**src/rtl/dpu.sv**
```systemverilog
// dpu: 8-bit datapath for the Turbo_GRAFIX line/point rasteriser.
// 16-entry register file (12 = const 1, 13 = const 0), ALU with {N,Z,C,V}
// condition codes and an immediate-load path. Kbus shows {X, Y, Colour}.
module dpu (
  input  logic        clk,
  input  logic        rst,
  input  logic [3:0]  Abus,
  input  logic [3:0]  Bbus,
  input  logic [3:0]  Rbus,
  input  logic [3:0]  n,
  output logic [3:0]  cc,
  output logic [23:0] Kbus,
  input  logic [7:0]  mData
);

  typedef enum logic [3:0] {
    OP_ADD  = 4'd0,
    OP_SUB  = 4'd1,
    OP_SHL  = 4'd2,
    OP_SHR  = 4'd3,
    OP_AND  = 4'd4,
    OP_OR   = 4'd5,
    OP_CMP  = 4'd6,
    OP_MOV  = 4'd7,
    OP_LOAD = 4'd8
  } op_e;

  localparam logic [3:0] REG_ONE  = 4'd12;
  localparam logic [3:0] REG_ZERO = 4'd13;

  logic [7:0] rf [16];
  logic [7:0] a, b, res;
  logic [8:0] sum9, diff9;
  logic       c, v, wr_en, fl_en;

  // Operand A read; constant registers bypass the storage array
  always_comb begin
    a = rf[Abus];
    if (Abus == REG_ONE)       a = 8'd1;
    else if (Abus == REG_ZERO) a = '0;
  end

  // Operand B read; constant registers bypass the storage array
  always_comb begin
    b = rf[Bbus];
    if (Bbus == REG_ONE)       b = 8'd1;
    else if (Bbus == REG_ZERO) b = '0;
  end

  assign sum9  = {1'b0, a} + {1'b0, b};
  assign diff9 = {1'b0, a} - {1'b0, b};

  // ALU: result, carry/overflow, and which state the opcode is allowed to touch
  always_comb begin
    res   = '0;
    c     = 1'b0;
    v     = 1'b0;
    wr_en = 1'b1;
    fl_en = 1'b1;
    case (n)
      OP_ADD: begin
        res = sum9[7:0];
        c   = sum9[8];
        v   = (a[7] == b[7]) && (res[7] != a[7]);
      end
      OP_SUB, OP_CMP: begin
        res = diff9[7:0];
        c   = diff9[8];
        v   = (a[7] != b[7]) && (res[7] != a[7]);
      end
      OP_SHL: begin
        res = {a[6:0], 1'b0};
        c   = a[7];
        v   = a[7] ^ a[6];
      end
      OP_SHR: begin
        res = {a[7], a[7:1]};
        c   = a[0];
      end
      OP_AND:  res = a & b;
      OP_OR:   res = a | b;
      OP_MOV:  res = a;
      OP_LOAD: begin
        res   = mData;
        fl_en = 1'b0;
      end
      default: begin
        wr_en = 1'b0;
        fl_en = 1'b0;
      end
    endcase
  end

  // Register file write; destinations 12/13 are silently dropped
  always_ff @(posedge clk or posedge rst) begin
    if (rst) begin
      for (int unsigned i = 0; i < 16; i++) rf[i] <= '0;
    end else if (wr_en && (Rbus != REG_ONE) && (Rbus != REG_ZERO)) begin
      rf[Rbus] <= res;
    end
  end

  // Condition codes {N, Z, C, V}, held across LOAD and NOP
  always_ff @(posedge clk or posedge rst) begin
    if (rst)        cc <= '0;
    else if (fl_en) cc <= {res[7], (res == 8'd0), c, v};
  end

  assign Kbus = {rf[9], rf[10], rf[11]};

endmodule

```
**config.mk**
```make
export PLATFORM = asap7
export DESIGN_NAME = dpu
export DESIGN_NICKNAME = d
export VERILOG_FILES = /design/src/rtl/dpu.sv
export SDC_FILE = /design/constraint.sdc
export NUM_CORES = 1
export LEC_CHECK = 0
export BUFFER_PORTS_ARGS = -buffer_cell BUFx2_ASAP7_75t_R
export CAP_MARGIN = 0
export CELL_PAD_IN_SITES_DETAIL_PLACEMENT = 0
export CELL_PAD_IN_SITES_GLOBAL_PLACEMENT = 1
export CORE_MARGIN = 2
export CORE_UTILIZATION = 45
export CORNER = BC
export CTS_CLUSTER_DIAMETER = 20
export CTS_CLUSTER_SIZE = 14
export DETAILED_ROUTE_END_ITERATION = 12
export GPL_ROUTABILITY_DRIVEN = 0
export PLACE_DENSITY = 0.77
export SETUP_SLACK_MARGIN = 30.0
export SYNTH_ARGS = -nofsm -noshare
export SYNTH_HDL_FRONTEND = slang
export SYNTH_SLANG_ARGS = --single-unit
```
**constraint.sdc**
```tcl
# times in ps, capacitances in fF
create_clock -name clk -period 360 [get_ports clk]
set_input_delay 18 -clock clk [delete_from_list [all_inputs] [get_ports clk]]
set_output_delay 18 -clock clk [all_outputs]
set_load 3 [all_outputs]
```
# Word level (Yosys, flattened, before mapping)
# Index checks and enable logic that the tools add are counted.
totals:
  regBits: 132
  in_bits: 26
  out_inout_bits: 28
  wordCells: 75
classes:
  n_addsub: 2
  n_lt_le_gt_ge: 4
  eq_ne: 18
  mux: 18
  bitwise_logic: 6
  reduce_logical: 10
ops:
  columns: ["operator", "n"]
  rows:
  - ["128-bit bitwise mux", 1]
  - ["8-bit two-way mux", 9]
  - ["8-bit binary-select mux with 4-bit select", 2]
  - ["8-bit one-hot mux with 8 select lines", 1]
  - ["8-bit demux with 4-bit select", 1]
  - ["4-bit equality test, second input constant", 5]
  - ["4-bit by 3-bit equality test with 1-bit output, second input constant", 4]
  - ["5-bit >= comparator, second input constant", 3]
  - ["4-bit inverter with 5-bit output", 3]
  - ["8-bit by 8-bit adder with 9-bit output", 1]
  - ["9-bit OR reduction", 1]
  - ["8-bit by 8-bit subtractor with 9-bit output", 1]
  - ["8-bit AND", 1]
  - ["4-bit by 2-bit equality test with 1-bit output, second input constant", 2]
  - ["8-bit zero test", 1]
  - ["4-bit != test, second input constant", 2]
  - ["8-bit bitwise OR", 1]
  - ["8-bit OR reduction", 1]
  - ["1-bit logical AND", 5]
  - ["5-bit by 1-bit less-than comparator with 1-bit output, second input constant", 1]
  - ["4-bit by 1-bit equality test with 1-bit output, second input constant", 1]
  - ["4-bit zero test", 1]
  - ["1-bit one-hot mux with 4 select lines", 1]
  - ["1-bit != test", 3]
  - ["other kinds (5)", 6]

# Depth between registers and ports, before layout
logic_depth:
  word_depth: 10
  mapped_depth: 18
  depth_no_buf: 16

# Least setup slack after synthesis
# No wires, ideal clock.
synth_timing:
  kind: "register to register"
  from: "register rf[89] (netlist name)"
  to: "register cc[2]"
  setup_ps: 14.9
  arrival_ps: 363.0
  t_required_ps: 345.1
  slack_ps: -17.9
  path_stages_with_launch: 17
  n_path_buf: 0
  synth_period_minus_slack_ps: 377.9
  cell_sequence: "DFFASRHQNx1 NAND2x1 OA211x2 OA21x2 OR4x1 NAND2x2 INVx2 FAx1 NOR2x1 AO21x1 AO222x2 AO221x1 AO21x1 NOR2x1 AND5x1 OA211x2 AO32x1"
synth_between:
  elab_chain_len: 8
  elab_cells_between_ends: 16
  cone_classes: "add/sub: 2; mux: 11; bitwise: 2; reduce/logical: 1"
synth_lines:
  columns: ["item", "line", "rtl"]
  rows:
  - ["start: declaration", "31", "logic [7:0] rf [16];"]
  - ["start signal: indexed assignment", "99", "rf[Rbus] <= res;"]
  - ["8-bit binary-select mux with 4-bit select, on equally long branches", "38, 45", null]
  - ["8-bit two-way mux, on equally long branches (2 in a row)", "38, 45", null]
  - ["8-bit two-way mux, on equally long branches", "40, 47", null]
  - ["8-bit two-way mux, on equally long branches", "39, 46", null]
  - ["8-bit by 8-bit subtractor with 9-bit output (tied with other cells)", "51", "assign diff9 = {1'b0, a} - {1'b0, b};"]
  - ["8-bit one-hot mux with 8 select lines (*)", "60", "case (n)"]
  - ["8-bit zero test (*)", "106", "else if (fl_en) cc <= {res[7], (res == 8'd0), c, v};"]
  - ["end signal: assignment", "106", null]
  - ["end: declaration", "11", "output logic [3:0] cc,"]
# Mark *: on every way between the ends. The rest lies on a longest branch, timed or not. The select of a mux whose other input is x is not followed.
# A chain may end at the register's enable or synchronous reset.

# Final worst setup path
layout_timing:
  from: "register rf (netlist bit Kbus[1])"
  to: "register cc[2]"
# The elaborated chain is that of the path after synthesis.

==> results.yml <==
run_status:
  status: "finished, violations left"
  violations: "setup timing"
setup_path:
  required_ps: 408
  cp-end-kind: "flip-flop"
  crit_path_max_fanout: 3
  cp.depth: 16
  cp_cell_sequence: "NAND2x1, OA211x2, OA21x2, OR4x1, NAND2x2, INVx3, FAx1, NOR2x1, AO21x1, AO222x2, AO221x1, AO21x2, NOR2x1, AND5x1, OA211x2, AO32x1"
  rr_worst_depth: 16
  slowest_delay_ps: 51
  cpLargestDelayFamily: "compound AO/OA/AOI/OAI gates"
  endpoint: "cc[2]"
  crit_type: "reg2reg"
  cp-start-kind: "flip-flop"
  cp-startpoint: "Kbus[1]"
  r2r-start: "Kbus[1]"
  cp.buffers_inverters: 1
  cp_slowest_cell: "DFFASRHQNx1"
  worstReg2RegEnd: "cc[2]"
  reg2reg_slack_ps: -21
  arrival_ps: 429
clock_tree:
  htree_num_levels: 4
  path_clk_slew_ps: 14
  clock_sinks: 116
  root_buffer: "BUFx4"
  clockBufferDepth: 2
  cts_tree: "done"
  cts_made_buffers: 17
  clk_latency_ps: 64
yosys:
  synth_area_leaders: "DFFASRHQNx1, NAND2x1, OA21x2, OA211x2, BUFx2"
  synth_flop_cell: "DFFASRHQNx1"
  seq_area_frac_synth_pct: 32.9
  netlist_instances: 1056
  yosys.area.top_type_share_pct: 32.9
  synth_top_cell_by_area: "DFFASRHQNx1"
  ys_ff_latch: 116
  syn_area_um2: 133
  ys_types: 47
  synth_area_per_cell_um2: 0.126
  yosys_warnings: 1
  synth-async-reset-ratio_pct: 100
routing:
  dr_wl_m4_um: 436
  m2_length_um: 1360
  vias_per_cell: 7.57
  wl_um: 3770
  drt-pass1-iter-count: 4
  wl_per_cell_um: 2.63
  drtIter0Drc: 321
  vias: 10900
  m3WireLength_um: 1900
  drc: 0
  ant_nets: 0
  dr.max_layer_used: "M5"
pwr:
  ir_drop_uv: 4590
  p_per_area_nw_per_um2: 17100
  leakagePower_nw: 91.1
timing:
  fin_crit_ps: 381
  timing.final.crit_share_pct: 106
  worst_slew_pin_slew_ps: 190
  finalMaxSlewViolations: 0
  fin_skew_ps: 5.61
  setup_slack_ps: -20.8
  finalSetupViolations: 47
  slew_headroom_pct: 40.7
  final_hold_viol_count: 0
  fmax_mhz: 2630
  rsz0062_at_grt: "true"
layout:
  fin_area_um2: 159
  antenna_cells: 0
  seqCellArea_um2: 44.0
  multiInputGateArea_um2: 76.9
  fin_nets: 1323
  mostFrequentLayoutCells: "NAND2x1, OA21x2, DFFASRHQNx1, TIEHIx1, BUFx3"
  layout-drive-gt1-share_pct: 44.7
  fill_cells: 1592
  areaGrowthSynthToFinish_pct: 19.3
  layout_commonest_cell: "NAND2x1"
  final_cells: 1434
die:
  dieArea_um2: 450
  rows: 63
  core-area_um2: 291
  start_util_pct: 45.8
  ioPinCount: 54
  chipHeight_um: 21.2
  die_w_um: 21.2
run:
  max-cap-violations: 0
hold_path:
  hold_class: "in2async"
global_route:
  grt_overflow: 0
  first_global_vias: 9469
  grt_max_degree: 52
  grt_pass1_wl_um: 5500
  grt_use_total_pct: 9.77
placed_design:
  dp.cells: 1385
  dp_hpwl_um: 2790
  place_area_um2: 151
  io_buffers: 53
-- registers in the layout, summed over array words and instances, names as in the netlist --
| signal | cells |
|---|---|
| rf | 88 |
| cc | 4 |
| Kbus | 24 |
-- synthesized netlist by cell type, types with 2 or more instances --
cell type	number
AND2x2	45
AOI21x1	9
INVx2	2
FAx1	2
OA21x2	149
AO21x1	61
OR3x1	16
OA31x2	3
MAJx2	10
BUFx2	80
AOI221x1	6
OR4x1	8
AO22x1	2
OA22x2	2
AOI211x1	4
OA211x2	70
AO222x2	4
BUFx6f	9
AOI22x1	3
AO221x1	13
AND3x1	19
BUFx12f	2
OR2x2	27
XOR2x2	3
AO32x1	11
NOR2x1	37
XNOR2x2	14
OA221x2	5
OR5x1	3
BUFx3	10
NAND2x2	2
DFFASRHQNx1	116
NAND2x1	194
OAI21x1	11
INVx1	90
AND4x1	3
-- worst min-delay path by stage --
| stage | endpoint | slack (ps) | cells past startpoint |
|---|---|---|---|
| 2_1_floorplan | cc[1] | 34 | 2 |
| 3_3_place_gp | cc[0] | 38 | 1 |
| 3_5_place_dp | cc[0] | 39 | 1 |
| 4_1_cts | cc[1] | 3 | 4 |
| 5_1_grt | cc[0] | 3 | 5 |
| 6_report | Kbus[11] | 3 | 3 |
-- power breakdown --
group	internal, mW	total [mW]	leakage, nW	switching, mW
clock network	0.322	0.581	4.68	0.259
logic	0.725	1.30	72.2	0.574
registers	0.675	0.840	14.3	0.164
-- per-stage QoR --
step	power, mW	setup WS, ps	utilization (%)	TNS [ps]	hold slack (ps)
floorplan	1.82	-13.2	-	-13.2	34.3
finish	2.72	-20.8	54.7	-212	3.32
global placement	2.09	-13.7	51.9	-66.6	38.4
detailed placement	2.10	-15.2	51.9	-81.8	38.7
CTS	2.71	-15.4	54.5	-15.4	3.16
global route	2.80	-27.2	54.7	-604	2.63
-- final cells by class --
cell class,instances,share of cell area [%]
tie cells,116,3.18
clock inverters,13,1.38
flip-flops and latches,116,27.6
well taps,126,2.31
inverters,93,2.61
clock buffers,19,2.37
multi-input cells,745,48.2
repair buffers,206,12.3
-- routing by layer --
metal | vias to the layer above | track usage, %
M7 | - | 0
M6 | 0 | 0
M5 | 0 | 1.78
M4 | 72 | 2.50
M3 | 699 | 20.6
M2 | 6144 | 22.3
M1 | 3947 | -
-- worst min-delay path: stages --
cell	delay [ps]
BUFx2	10
BUFx2	13
INVx2	55
-- logic make-up (layout without fill, tap and decap cells) --
logic type,Yosys count,count (layout),synth area share (%)
buffers and inverters,194,331,9.49
other,1,116,0.0328
AO/OA/AOI/OAI,357,357,30.2
XOR/XNOR,18,18,2.17
flip-flops,116,116,32.9
AND/OR/NAND/NOR,358,358,23.9
adder cells (fa/ha/maj),12,12,1.29
-- repair_timing --
item / 4_1_cts / 5_1_grt
hold buffers: 3 / 0
setup buffers: 8 / 2
pin swaps: 11 / 8
endpoints found under the setup margin: 72 / 102
gates resized for setup: 14 / 11
endpoints found under the hold margin: 20 / 0
cloned: 2 / 2
Power figures use the tool's default switching activity.
